$ cat config.mk
export PLATFORM = ihp-sg13g2
export DESIGN_NAME = bypass_scoreboard_flat
export DESIGN_NICKNAME = d
export VERILOG_FILES = /design/src/rtl/bypass_scoreboard_pkg.sv /design/src/rtl/bypass_scoreboard_if.sv /design/src/rtl/bypass_scoreboard_mux.sv /design/src/rtl/bypass_scoreboard.sv /design/src/flat_wrapper.sv
export SDC_FILE = /design/constraint.sdc
export NUM_CORES = 1
export LEC_CHECK = 0
export ABC_CLOCK_PERIOD_IN_PS = 900
export BUFFER_PORTS_ARGS = -buffer_cell sg13g2_buf_2
export CAP_MARGIN = 15
export CORE_MARGIN = 20
export CORE_UTILIZATION = 28
export DETAILED_ROUTE_END_ITERATION = 6
export PLACE_DENSITY = 0.82
export SLEW_MARGIN = 20
export SYNTH_ARGS = -nofsm -noshare
export SYNTH_HDL_FRONTEND = slang
export SYNTH_SLANG_ARGS = --single-unit
$ cat constraint.sdc
create_clock -name clk -period 0.9 [get_ports clk]
set_input_delay 0 -clock clk [delete_from_list [all_inputs] [get_ports clk]]
set_output_delay 0 -clock clk [all_outputs]
set_load 0.005 [all_outputs]
$ cat src/rtl/bypass_scoreboard_pkg.sv
// Shared types and constants for the bypass scoreboard (forwarding / load-use interlock unit).
// Tag value RNONE (register $zero) marks "no read" / "no write" and is never forwarded.
package bypass_scoreboard_pkg;

  localparam int unsigned RNONE     = 0;
  localparam int unsigned DefaultDw = 32;
  localparam int unsigned DefaultRw = 5;

  // Stage indices in the in-flight chain; stages beyond W are extra writeback slots.
  localparam int unsigned StageE = 0;
  localparam int unsigned StageM = 1;
  localparam int unsigned StageW = 2;

  // Per-port lookup result produced by the priority mux.
  typedef struct packed {
    logic hit;       // some in-flight entry matches the source tag
    logic loadUse;   // youngest match is the E entry and it is a load
    logic youngHit;  // youngest match has not yet reached the oldest stage
  } muxHit_t;

endpackage

$ cat src/rtl/bypass_scoreboard_if.sv
// Decode-side bundle of the bypass scoreboard: decode request, live stage data and operand results.
// master = pipeline/decode side, slave = scoreboard.
interface bypass_scoreboard_if #(
  parameter int unsigned NPORTS = 2,
  parameter int unsigned DW     = 32,
  parameter int unsigned RW     = 5
);

  logic                 freeze;
  logic                 flush;
  logic                 d_valid;
  logic [RW-1:0]        d_dst;
  logic                 d_is_load;
  logic [NPORTS*RW-1:0] d_src;
  logic [NPORTS*DW-1:0] d_rval;
  logic [DW-1:0]        e_val;
  logic [DW-1:0]        m_ldval;
  logic [NPORTS*DW-1:0] d_val;
  logic                 stall;

  modport master (
    output freeze, flush, d_valid, d_dst, d_is_load, d_src, d_rval, e_val, m_ldval,
    input  d_val, stall
  );

  modport slave (
    input  freeze, flush, d_valid, d_dst, d_is_load, d_src, d_rval, e_val, m_ldval,
    output d_val, stall
  );

endinterface

$ cat src/rtl/bypass_scoreboard_mux.sv
// Per-port priority select over the in-flight chain: youngest matching entry wins.
// Returns hit / load-use / not-yet-retired flags plus the matching stage value.
module bypass_scoreboard_mux
  import bypass_scoreboard_pkg::*;
#(
  parameter int unsigned DEPTH = 3,
  parameter int unsigned DW    = DefaultDw,
  parameter int unsigned RW    = DefaultRw
) (
  input  logic [RW-1:0]    src,
  input  logic [DEPTH-1:0] vld,
  input  logic [RW-1:0]    dst  [DEPTH],
  input  logic             eLd,
  input  logic [DW-1:0]    vals [DEPTH],
  output muxHit_t          res,
  output logic [DW-1:0]    val
);

  always_comb begin
    res = '0;
    val = '0;
    // Scan oldest to youngest so a younger match overrides any older duplicate.
    for (int k = int'(DEPTH) - 1; k >= 0; k--) begin
      if (src != RW'(RNONE) && vld[k] && dst[k] == src) begin
        res.hit      = 1'b1;
        res.loadUse  = (k == 0) && eLd;
        res.youngHit = (k != int'(DEPTH) - 1);
        val          = vals[k];
      end
    end
  end

endmodule

$ cat src/rtl/bypass_scoreboard.sv
// Operand-forwarding and load-use interlock unit: in-flight write chain (E, M, W, ...) plus
// per-port forwarding. Define FWD_BYPASS_EN for full forwarding; otherwise interlock-only.
module bypass_scoreboard
  import bypass_scoreboard_pkg::*;
#(
  parameter int unsigned NPORTS = 2,
  parameter int unsigned DEPTH  = 3,
  parameter int unsigned DW     = DefaultDw,
  parameter int unsigned RW     = DefaultRw
) (
  input logic                clk,
  input logic                rst,
  bypass_scoreboard_if.slave bus
);

  logic [DEPTH-1:0]            vld_q;
  logic [RW-1:0]               dst_q [DEPTH];
  logic                        ldE_q;
  logic [DW-1:0]               stageVal [DEPTH];
  muxHit_t [NPORTS-1:0]        portHit;
  logic [NPORTS-1:0]           hitVec;
  logic [NPORTS-1:0]           loadUseVec;
  logic [NPORTS-1:0]           youngVec;
  logic [NPORTS-1:0][DW-1:0]   fwdVal;
  logic                        stall;
  logic                        issue;
  logic                        unusedSig;

  assign issue     = bus.d_valid & ~stall & ~bus.flush;
  assign bus.stall = stall;

  always_ff @(posedge clk or posedge rst) begin
    if (rst) begin
      vld_q <= '0;
      ldE_q <= 1'b0;
      for (int k = 0; k < int'(DEPTH); k++) dst_q[k] <= '0;
    end else if (!bus.freeze) begin
      vld_q    <= {vld_q[DEPTH-2:0], issue};
      dst_q[0] <= bus.d_dst;
      for (int k = 1; k < int'(DEPTH); k++) dst_q[k] <= dst_q[k-1];
      ldE_q    <= bus.d_is_load;
    end
  end

  for (genvar p = 0; p < NPORTS; p++) begin : gPort
    bypass_scoreboard_mux #(
      .DEPTH (DEPTH),
      .DW    (DW),
      .RW    (RW)
    ) uMux (
      .src  (bus.d_src[p*RW +: RW]),
      .vld  (vld_q),
      .dst  (dst_q),
      .eLd  (ldE_q),
      .vals (stageVal),
      .res  (portHit[p]),
      .val  (fwdVal[p])
    );
    assign hitVec[p]     = portHit[p].hit;
    assign loadUseVec[p] = portHit[p].loadUse;
    assign youngVec[p]   = portHit[p].youngHit;
  end

`ifdef FWD_BYPASS_EN
  logic              ldM_q;
  logic [DW-1:0]     val_q [1:DEPTH-1];
  logic [DW-1:0]     mVal;

  // A load's data only exists live in M; it is captured as it moves into W.
  assign mVal = ldM_q ? bus.m_ldval : val_q[StageM];

  always_ff @(posedge clk or posedge rst) begin
    if (rst) begin
      ldM_q <= 1'b0;
      for (int k = 1; k < int'(DEPTH); k++) val_q[k] <= '0;
    end else if (!bus.freeze) begin
      ldM_q         <= ldE_q;
      val_q[StageM] <= bus.e_val;
      val_q[StageW] <= mVal;
      for (int k = 3; k < int'(DEPTH); k++) val_q[k] <= val_q[k-1];
    end
  end

  always_comb begin
    stageVal[StageE] = bus.e_val;
    stageVal[StageM] = mVal;
    for (int k = 2; k < int'(DEPTH); k++) stageVal[k] = val_q[k];
  end

  assign stall = |loadUseVec;

  always_comb begin
    bus.d_val = bus.d_rval;
    for (int p = 0; p < int'(NPORTS); p++) begin
      if (hitVec[p]) bus.d_val[p*DW +: DW] = fwdVal[p];
    end
  end

  assign unusedSig = ^youngVec;
`else
  // Interlock-only: wait until the writer reaches the oldest stage (register file written).
  always_comb begin
    for (int k = 0; k < int'(DEPTH); k++) stageVal[k] = '0;
  end

  assign stall     = |youngVec;
  assign bus.d_val = bus.d_rval;
  assign unusedSig = ^{hitVec, loadUseVec, fwdVal, bus.e_val, bus.m_ldval};
`endif

endmodule
$ cat src/flat_wrapper.sv
// flat-port wrapper written by rule: the top's interface ports become plain ports
module bypass_scoreboard_flat import bypass_scoreboard_pkg::*;
#(
  parameter int unsigned NPORTS = 2,
  parameter int unsigned DEPTH  = 3,
  parameter int unsigned DW     = DefaultDw,
  parameter int unsigned RW     = DefaultRw
)
  (clk, rst, bus_freeze, bus_flush, bus_d_valid, bus_d_dst, bus_d_is_load, bus_d_src, bus_d_rval, bus_e_val, bus_m_ldval, bus_d_val, bus_stall);
  bypass_scoreboard_if #(.NPORTS(NPORTS), .DW(DW), .RW(RW)) bus_i ();
  input logic clk;
  input logic rst;
  input wire logic [$bits(bus_i.freeze)-1:0] bus_freeze;
  input wire logic [$bits(bus_i.flush)-1:0] bus_flush;
  input wire logic [$bits(bus_i.d_valid)-1:0] bus_d_valid;
  input wire logic [$bits(bus_i.d_dst)-1:0] bus_d_dst;
  input wire logic [$bits(bus_i.d_is_load)-1:0] bus_d_is_load;
  input wire logic [$bits(bus_i.d_src)-1:0] bus_d_src;
  input wire logic [$bits(bus_i.d_rval)-1:0] bus_d_rval;
  input wire logic [$bits(bus_i.e_val)-1:0] bus_e_val;
  input wire logic [$bits(bus_i.m_ldval)-1:0] bus_m_ldval;
  output wire logic [$bits(bus_i.d_val)-1:0] bus_d_val;
  output wire logic [$bits(bus_i.stall)-1:0] bus_stall;
  assign bus_i.freeze = bus_freeze;
  assign bus_i.flush = bus_flush;
  assign bus_i.d_valid = bus_d_valid;
  assign bus_i.d_dst = bus_d_dst;
  assign bus_i.d_is_load = bus_d_is_load;
  assign bus_i.d_src = bus_d_src;
  assign bus_i.d_rval = bus_d_rval;
  assign bus_i.e_val = bus_e_val;
  assign bus_i.m_ldval = bus_m_ldval;
  assign bus_d_val = bus_i.d_val;
  assign bus_stall = bus_i.stall;
  bypass_scoreboard #(.NPORTS(NPORTS), .DEPTH(DEPTH), .DW(DW), .RW(RW)) u_core (.clk(clk), .rst(rst), .bus(bus_i));
endmodule
Yosys cells after proc, flatten, opt, wreduce, memory -nomap -nowiden. Index checks and enable logic that the tools add are counted.

Magnitude comparators: 0. Div/mod/pow operators: 0. Shift-type cells: 0. Bitwise operators: 4. Reductions and logical operators: 11. Multiply operators: 0. $add $sub $neg: 0. Eq/ne operators: 4. Muxes and demuxes: 4.

Operators by type and width (count): 5-bit equality test (4); 5-bit nonzero test (2); 1-bit logical AND (8); 1-bit two-way mux (4); 1-bit bitwise AND (2); 1-bit NOT (2); 2-bit OR reduction (1).

Logic and storage cells: 26. Memory bits (writable): 0. Bits of input ports: 149. Latch bits: 0. Output and inout bits: 65. Bits in read-only memories: 0. Register bits: 13. Memories kept: 0.

Longest topological paths before layout. Gate-level depths: netlist of the first run.

Word-level depth: 9. Gate-level depth with buffers: 5. Depth with buffers taken out: 5.

Cells and area by module. From an unflattened synthesis of the first run, not the netlist that was laid out.

Cell total of the unflattened synthesis: 465. Area total of the unflattened synthesis: 5470.1 sq um.

By module, submodules not included: bypass_scoreboard_mux (instances 2, area an instance 1811.5 sq um, cells an instance 178, seq. area each 0.0 sq um); bypass_scoreboard (instances 1, area an instance 1847.1 sq um, cells an instance 109, seq. area each 930.8 sq um).

Worst setup path after synthesis of the first run. OpenSTA, ideal clock, no wires.

Path kind: register -> register. Start point: register u_core.dst_q[13] (netlist bit). End point: register u_core.vld_q[0]. Path slack: 0.060 ns. Buffers on the path: 0. Data arrival time: 0.717 ns. Data required time: 0.777 ns. Clock period less this slack: 0.840 ns. Stages on the path, launching flop included: 6. Library setup time: 0.123 ns. Cells stage by stage: dfrbpq_1 > xor2_1 > nor4_1 > nand4_1 > nand4_1 > o21ai_1.

Longest elaborated chain between the ends: 7.

Ends and longest elaborated chain: start: declaration (RTL line bypass_scoreboard.sv:17) `logic [RW-1:0] dst_q [DEPTH];`; 5-bit equality test (RTL line bypass_scoreboard_mux.sv:24) `if (src != RW'(RNONE) && vld[k] && dst[k] == src) begin`; 1-bit logical AND (RTL line bypass_scoreboard_mux.sv:24); 1-bit two-way mux (RTL line bypass_scoreboard_mux.sv:24); 2-bit OR reduction (*) (RTL line bypass_scoreboard.sv:106) `assign stall = |youngVec;`; named net bus_stall (RTL line flat_wrapper.sv:23) `output wire logic [$bits(bus_i.stall)-1:0] bus_stall;`; 1-bit NOT (*) (RTL line bypass_scoreboard.sv:29) `assign issue = bus.d_valid & ~stall & ~bus.flush;`; 1-bit bitwise AND (*) (2 in a row) (RTL line bypass_scoreboard.sv:29); end signal: assignment (RTL line bypass_scoreboard.sv:38) `vld_q <= {vld_q[DEPTH-2:0], issue};`; end: declaration (RTL line bypass_scoreboard.sv:16) `logic [DEPTH-1:0] vld_q;`.

Mark *: on every way through the listed nets, which the timed path passes. The rest lies on a longest branch. A chain may end at the register's enable or synchronous reset.

Worst setup path in the final report of the first run.
Start point: register u_core.dst_q[11] (netlist bit). End point: output bus_stall.

Longest elaborated chain between the ends: 4.

Ends and longest elaborated chain (RTL line): 5-bit equality test (bypass_scoreboard_mux.sv:24); 1-bit logical AND (bypass_scoreboard_mux.sv:24); 1-bit two-way mux (bypass_scoreboard_mux.sv:24); 2-bit OR reduction (*) (bypass_scoreboard.sv:106); end: declaration (flat_wrapper.sv:23).

Every way passes the cells marked *; elsewhere a longest branch is shown, timed or not.

==> results.yml, run 1 <==
floorplanning:
  initial_core_util_pct: 29.5
  die_w_um: 119
  ios: 214
  taps: 0
  core_area_sq_um: 5950
  dieArea_sq_um: 14200
  num_rows: 20
  die_h_um: 119
global_route:
  grt_pass1_vias: 685
  grt_max_degree: 9
  antenna_found_initial: 0
  grtUsageTotal_pct: 3.04
  grt_overflow_total: 0
  grt_first_pass_wirelength_mm: 4.63
power:
  ir_drop_v: 0.00128
  intPower_w: 0.00106
  swShare_pct: 18.8
  seq_power_share_pct: 64.0
  power_leakage_nw: 273
  combinationalPowerShare_pct: 18.7
  power_switching_w: 0.000246
  powerDensity_nw_per_um2: 782
  p_clk_share_pct: 17.3
detailed_routing:
  drtIter0Drc: 12
  antenna_left: 0
  dr.pass1.iters: 4
  wl_metal3_mm: 1.40
  via_per_inst: 6.49
  metal2Wirelength_mm: 1.66
  vias: 630
  drc_errors: 0
  wl_mm: 3.13
  wl_metal4_um: 69
  wire_per_inst_um: 32.3
  highest_layer: "Metal4"
final_layout:
  final_common_cell: "buf_2"
  antennaDiodeCount: 0
  final_cell_mix: "23 x buf_2, 16 x xor2_1, 11 x mux2_1"
  final_cells: 97
  drive_above_1_share_pct: 43.3
  fin_nets: 248
  syn_to_final_growth_pct: -5.06
  finish.utilization_pct: 28.0
flow_run:
  max_cap_violations: 0
placed_design:
  dp_hpwl_mm: 2.56
  gp_congestion: 0.506
  place_inst: 90
  numPortBuffers: 20
synth:
  synth.distinct_cells: 13
  synth_area_leaders: "dfrbpq_1 33%, buf_1 27%, xor2_1 13%, mux2_1 11%, xnor2_1 3.3%"
  yosysTopAreaCellShare_pct: 33.5
  yosys.area.top_type: "dfrbpq_1"
  syn_area_sq_um: 1760
  syn_nets: 275
  syn_area_per_cell_sq_um: 13.9
  seq_area_frac_synth_pct: 33.5
  yosys_warnings: 1
  syn_inst: 126
  ys_ff_latch: 12
sta:
  worstMarginPinSlew_ps: 169
  worst_slack_ps: -165
  rsz0062_at_grt: "yes"
  post-route-min-period_ps: 1070
  drv_fanout: 0
  maxSlewHeadroom_pct: 93.3
  max_freq_mhz: 939
  hold_viol_final: 0
  clock_skew_ps: 0.457
  layout_worst_path_cycle_share_pct: 118
  slew_violations: 0
  setup_viol: 2
clock_network:
  numCtsBuffers: 3
  clockBufferDepth: 2
  cts_tree: "built"
  htree_levels: 1
  clkSlewWorstSetupHoldPaths_ps: 40
  clock_latency_ps: 170
  root_buffer: "buf_4"
  cts_sinks: 12
  holdBufCountCts: 0
worst_setup_path:
  cp-start-kind: "register"
  path_class: "reg2out"
  worstPathArrival_ps: 1070
  end_kind: "primary output"
  path_max_fanout: 3
  r2r_start: "u_core.dst_q[10]"
  critPathMostFrequentCell: "nand4_1"
  slowest_stage: "dfrbpq_2"
  cpPeakStageDelay_ps: 210
  reg2reg_to: "u_core.vld_q[0]"
  r2r_cells: 7
  critPathRequiredTime_ps: 900
  cp_cell_sequence: "xor2_1, nor4_2, nand4_1, nand4_1, buf_1, buf_2"
  r2r_slack_ps: -130
hold_path:
  hp-class: "in2out"
  hold_path_end: "bus_d_val[25]"
  hp-start: "bus_d_rval[25]"
  holdPathStages: 0
outcome:
  status: "complete, but fails checks"
  failed_checks: "negative setup slack"
sequential cells by signal (all words and copies together), names as in the netlist:
signal / flops
u_core.vld_q: 2
u_core.dst_q: 10
worst max-delay path, delay by kind of cell, from the launching register on:
family	cells	cell delay (ps)
and+or+nand+nor	3	410
xor gates and xnor gates	1	120
buffers and inverters	2	160
DFF	1	210
how the worst max path moves through the flow:
stage / start / end / slack, ps / cells after the start
floorplan: u_core.dst_q[13] / u_core.vld_q[0] / 60 / 5
global placement: u_core.dst_q[12] / u_core.vld_q[0] / -5 / 5
detailed placement: u_core.dst_q[9] / u_core.vld_q[0] / -110 / 5
CTS: u_core.dst_q[7] / bus_stall / -140 / 6
global route: u_core.dst_q[7] / bus_stall / -220 / 6
finish: u_core.dst_q[11] / bus_stall / -170 / 6
power by group through the flow:
stage	clock, W	combinational (W)	sequential (W)
3_5_place_dp	0	0.000212	0.000835
4_1_cts	0.000234	0.000233	0.000833
3_3_place_gp	0	0.000202	0.000832
6_report	0.000226	0.000243	0.000835
5_1_grt	0.000258	0.000264	0.000838
2_1_floorplan	0	0.000195	0.000826
per-layer routing:
metal | track usage [%] | up-vias
Metal3 | 4.67 | 22
Metal2 | 7.76 | 307
Metal4 | 0.170 | 0
Metal1 | - | 301
Metal5 | 0 | -
cells by family after synthesis:
kind of cell,after synthesis,share of synthesized area [%]
flops,12,33.5
buf+inv,66,27.2
mux,11,11.4
simple gates,16,11.0
compound gates,1,0.517
xor+xnor,20,16.5
cells in the mapped netlist:
| cell | number |
|---|---|
| nor4_2 | 2 |
| inv_1 | 1 |
| nand2b_2 | 2 |
| nand4_1 | 5 |
| nor2_1 | 1 |
| xnor2_1 | 4 |
| dfrbpq_1 | 12 |
| buf_1 | 65 |
| xor2_1 | 16 |
| o21ai_1 | 1 |
| nor4_1 | 4 |
| mux2_1 | 11 |
| nand2_1 | 2 |
layout make-up:
type                    instances  area [sq um]
clock buffers                   3          43.5
fillers                       409          4280
inverters                       1          5.44
multi-input cells              48           735
flip-flops and latches         12           602
repair buffers                 33           281
stage by stage:
stage                     area (sq um)  hold slack, ps  worst slack (ps)  total power (W)  TNS, ps
after floorplan                   1760            53.5              59.9          0.00102        0
after global placement            1530          0.0202             -5.02          0.00103    -5.02
after detailed placement          1530          0.0202              -111          0.00105     -162
after CTS                         1640          0.0202              -136          0.00130     -215
after global routing              1670          0.0356              -219          0.00136     -419
final                             1670         0.00394              -165          0.00130     -295
timing repair:
| item | 4_1_cts | 5_1_grt |
|---|---|---|
| resized for setup | 8 | 5 |
| setup endpoints to repair | 2 | 2 |
| gates cloned | 0 | 0 |
| setup buffers | 2 | 2 |
| pin swaps | 7 | 7 |
No activity file was read; power rests on OpenSTA's default activity.
==> run 2, diff against run 1 <==
--- a/config.mk
+++ b/config.mk
@@ -12,6 +12,7 @@
 export CORE_UTILIZATION = 28
 export DETAILED_ROUTE_END_ITERATION = 6
 export PLACE_DENSITY = 0.82
+export REMOVE_ABC_BUFFERS = 1
 export SLEW_MARGIN = 20
 export SYNTH_ARGS = -nofsm -noshare
 export SYNTH_HDL_FRONTEND = slang
==> results.yml, run 2 (same netlist as run 1, synthesis figures left out) <==
detailed_routing:
  highest_layer: "Metal5"
  via_per_inst: 8.16
  vias: 775
  metal2Wirelength_mm: 2.44
  drtIter0Drc: 24
  drc_errors: 0
  wire_per_inst_um: 82.3
  wl_mm: 7.82
  antenna_left: 0
  wl_metal4_um: 117
  dr.pass1.iters: 4
  wl_metal3_mm: 4.25
flow_run:
  max_cap_violations: 0
worst_setup_path:
  cpPeakStageDelay_ps: 200
  path_depth: 6
  path_max_fanout: 3
  reg2reg_to: "u_core.vld_q[0]"
  cp_top_family: "simple AND/OR/NAND/NOR gates"
  path_class: "reg2out"
  crit_buf_inv: 2
  critPathRequiredTime_ps: 900
  cp_cell_sequence: "xor2_1, nor4_2, nand4_1, nand4_1, buf_1, buf_2"
  slowest_stage: "dfrbpq_2"
  worstPathArrival_ps: 1030
  critPathMostFrequentCell: "nand4_1"
  r2r_start: "u_core.dst_q[11]"
  r2r_slack_ps: -50
  r2r_cells: 6
  end_kind: "primary output"
  cp-start-kind: "register"
hold_path:
  hp-class: "in2out"
  hold_path_end: "bus_d_val[56]"
  hp-start: "bus_d_rval[56]"
  holdPathStages: 0
final_layout:
  top_register: "u_core.dst_q"
  antennaDiodeCount: 0
  final_cell_mix: "23 x buf_2, 16 x xor2_1, 11 x mux2_1"
  reg_top3: "u_core.dst_q x10, u_core.vld_q x2"
  fin_nets: 246
  largest_reg_flops: 10
  drive_above_1_share_pct: 41.1
  syn_to_final_growth_pct: -6.20
  fillCellCount: 405
  final_cells: 95
  final_common_cell: "buf_2"
floorplanning:
  taps: 0
  dieArea_sq_um: 14200
  num_rows: 20
  ios: 214
  initial_core_util_pct: 29.5
  core_area_sq_um: 5950
  die_w_um: 119
  die_h_um: 119
clock_network:
  clockBufferDepth: 2
  cts_sinks: 12
  cts_tree: "built"
  root_buffer: "buf_4"
  htree_levels: 1
  clock_latency_ps: 170
  numCtsBuffers: 3
  clkSlewWorstSetupHoldPaths_ps: 40
sta:
  post-route-min-period_ps: 1030
  hold_viol_final: 0
  rsz0062_at_grt: "yes"
  maxSlewHeadroom_pct: 94.0
  slew_violations: 0
  drv_fanout: 0
  setup_viol: 2
  clock_skew_ps: 1.13
  max_freq_mhz: 974
  worst_slack_ps: -127
  layout_worst_path_cycle_share_pct: 114
  worstMarginPinSlew_ps: 152
global_route:
  grtUsageTotal_pct: 7.61
  grt_pass1_vias: 897
  grt_max_degree: 8
  grt_overflow_total: 0
  antenna_found_initial: 0
  grt_first_pass_wirelength_mm: 9.94
outcome:
  failed_checks: "negative setup slack"
  status: "complete, but fails checks"
placed_design:
  place_inst: 90
  dp_hpwl_mm: 6.38
  numPortBuffers: 20
  gp_congestion: 0.530
  place_ws_ps: -26.9
power:
  power_leakage_nw: 275
  powerDensity_nw_per_um2: 794
  power_w: 0.00131
  ir_drop_v: 0.00421
-- run 2: cell types whose count changed in the layout (fill, tap and decap cells not counted), sizes merged --
cell / before / now
buf: 36 / 34
-- run 2: what timing repair did --
item	in CTS	in global routing
setup endpoints to repair	2	2
setup buffers	3	0
pin swaps	8	4
resized for setup	9	1
hold buffers	0	0
-- run 2: worst max path at each step --
stage,start,endpoint,slack (ps)
after global placement,u_core.dst_q[12],u_core.vld_q[0],30
after detailed placement,u_core.dst_q[11],u_core.vld_q[0],-30
after CTS,u_core.dst_q[10],bus_stall,-120
final,u_core.dst_q[11],bus_stall,-130
after floorplan,u_core.dst_q[13],u_core.vld_q[0],60
after global routing,u_core.dst_q[11],bus_stall,-190
-- run 2: layout make-up --
cell class / count / area, sq um / area share, %
flip-flops and latches: 12 / 597 / 36.2
inverters: 1 / 5.44 / 0.330
multi-input cells: 48 / 735 / 44.6
clock buffers: 3 / 43.5 / 2.64
repair buffers: 31 / 267 / 16.2
-- run 2: power breakdown --
group          internal (W)  total (W)  switching, W
Combinational      0.000133   0.000235      0.000101
Sequential         0.000793   0.000834     0.0000410
Clock              0.000123   0.000239      0.000116
Total               0.00105    0.00131      0.000259
-- run 2: stage by stage --
stage                     TNS, ps  instance area [sq um]  util, %  hold WS [ps]
after floorplan                 0                   1280        -             0
after global placement          0                   1530     25.8         0.918
after detailed placement    -26.9                   1530     25.8         0.918
after CTS                    -142                   1650     27.7         0.918
after global routing         -283                   1650     27.7         0.404
final                        -178                   1650     27.7         0.216
-- run 2: metal layers --
layer,global-route usage (%),vias up
Metal2,10.7,389
Metal5,3.76,-
Metal3,14.7,52
Metal1,-,298
Metal4,0.204,36
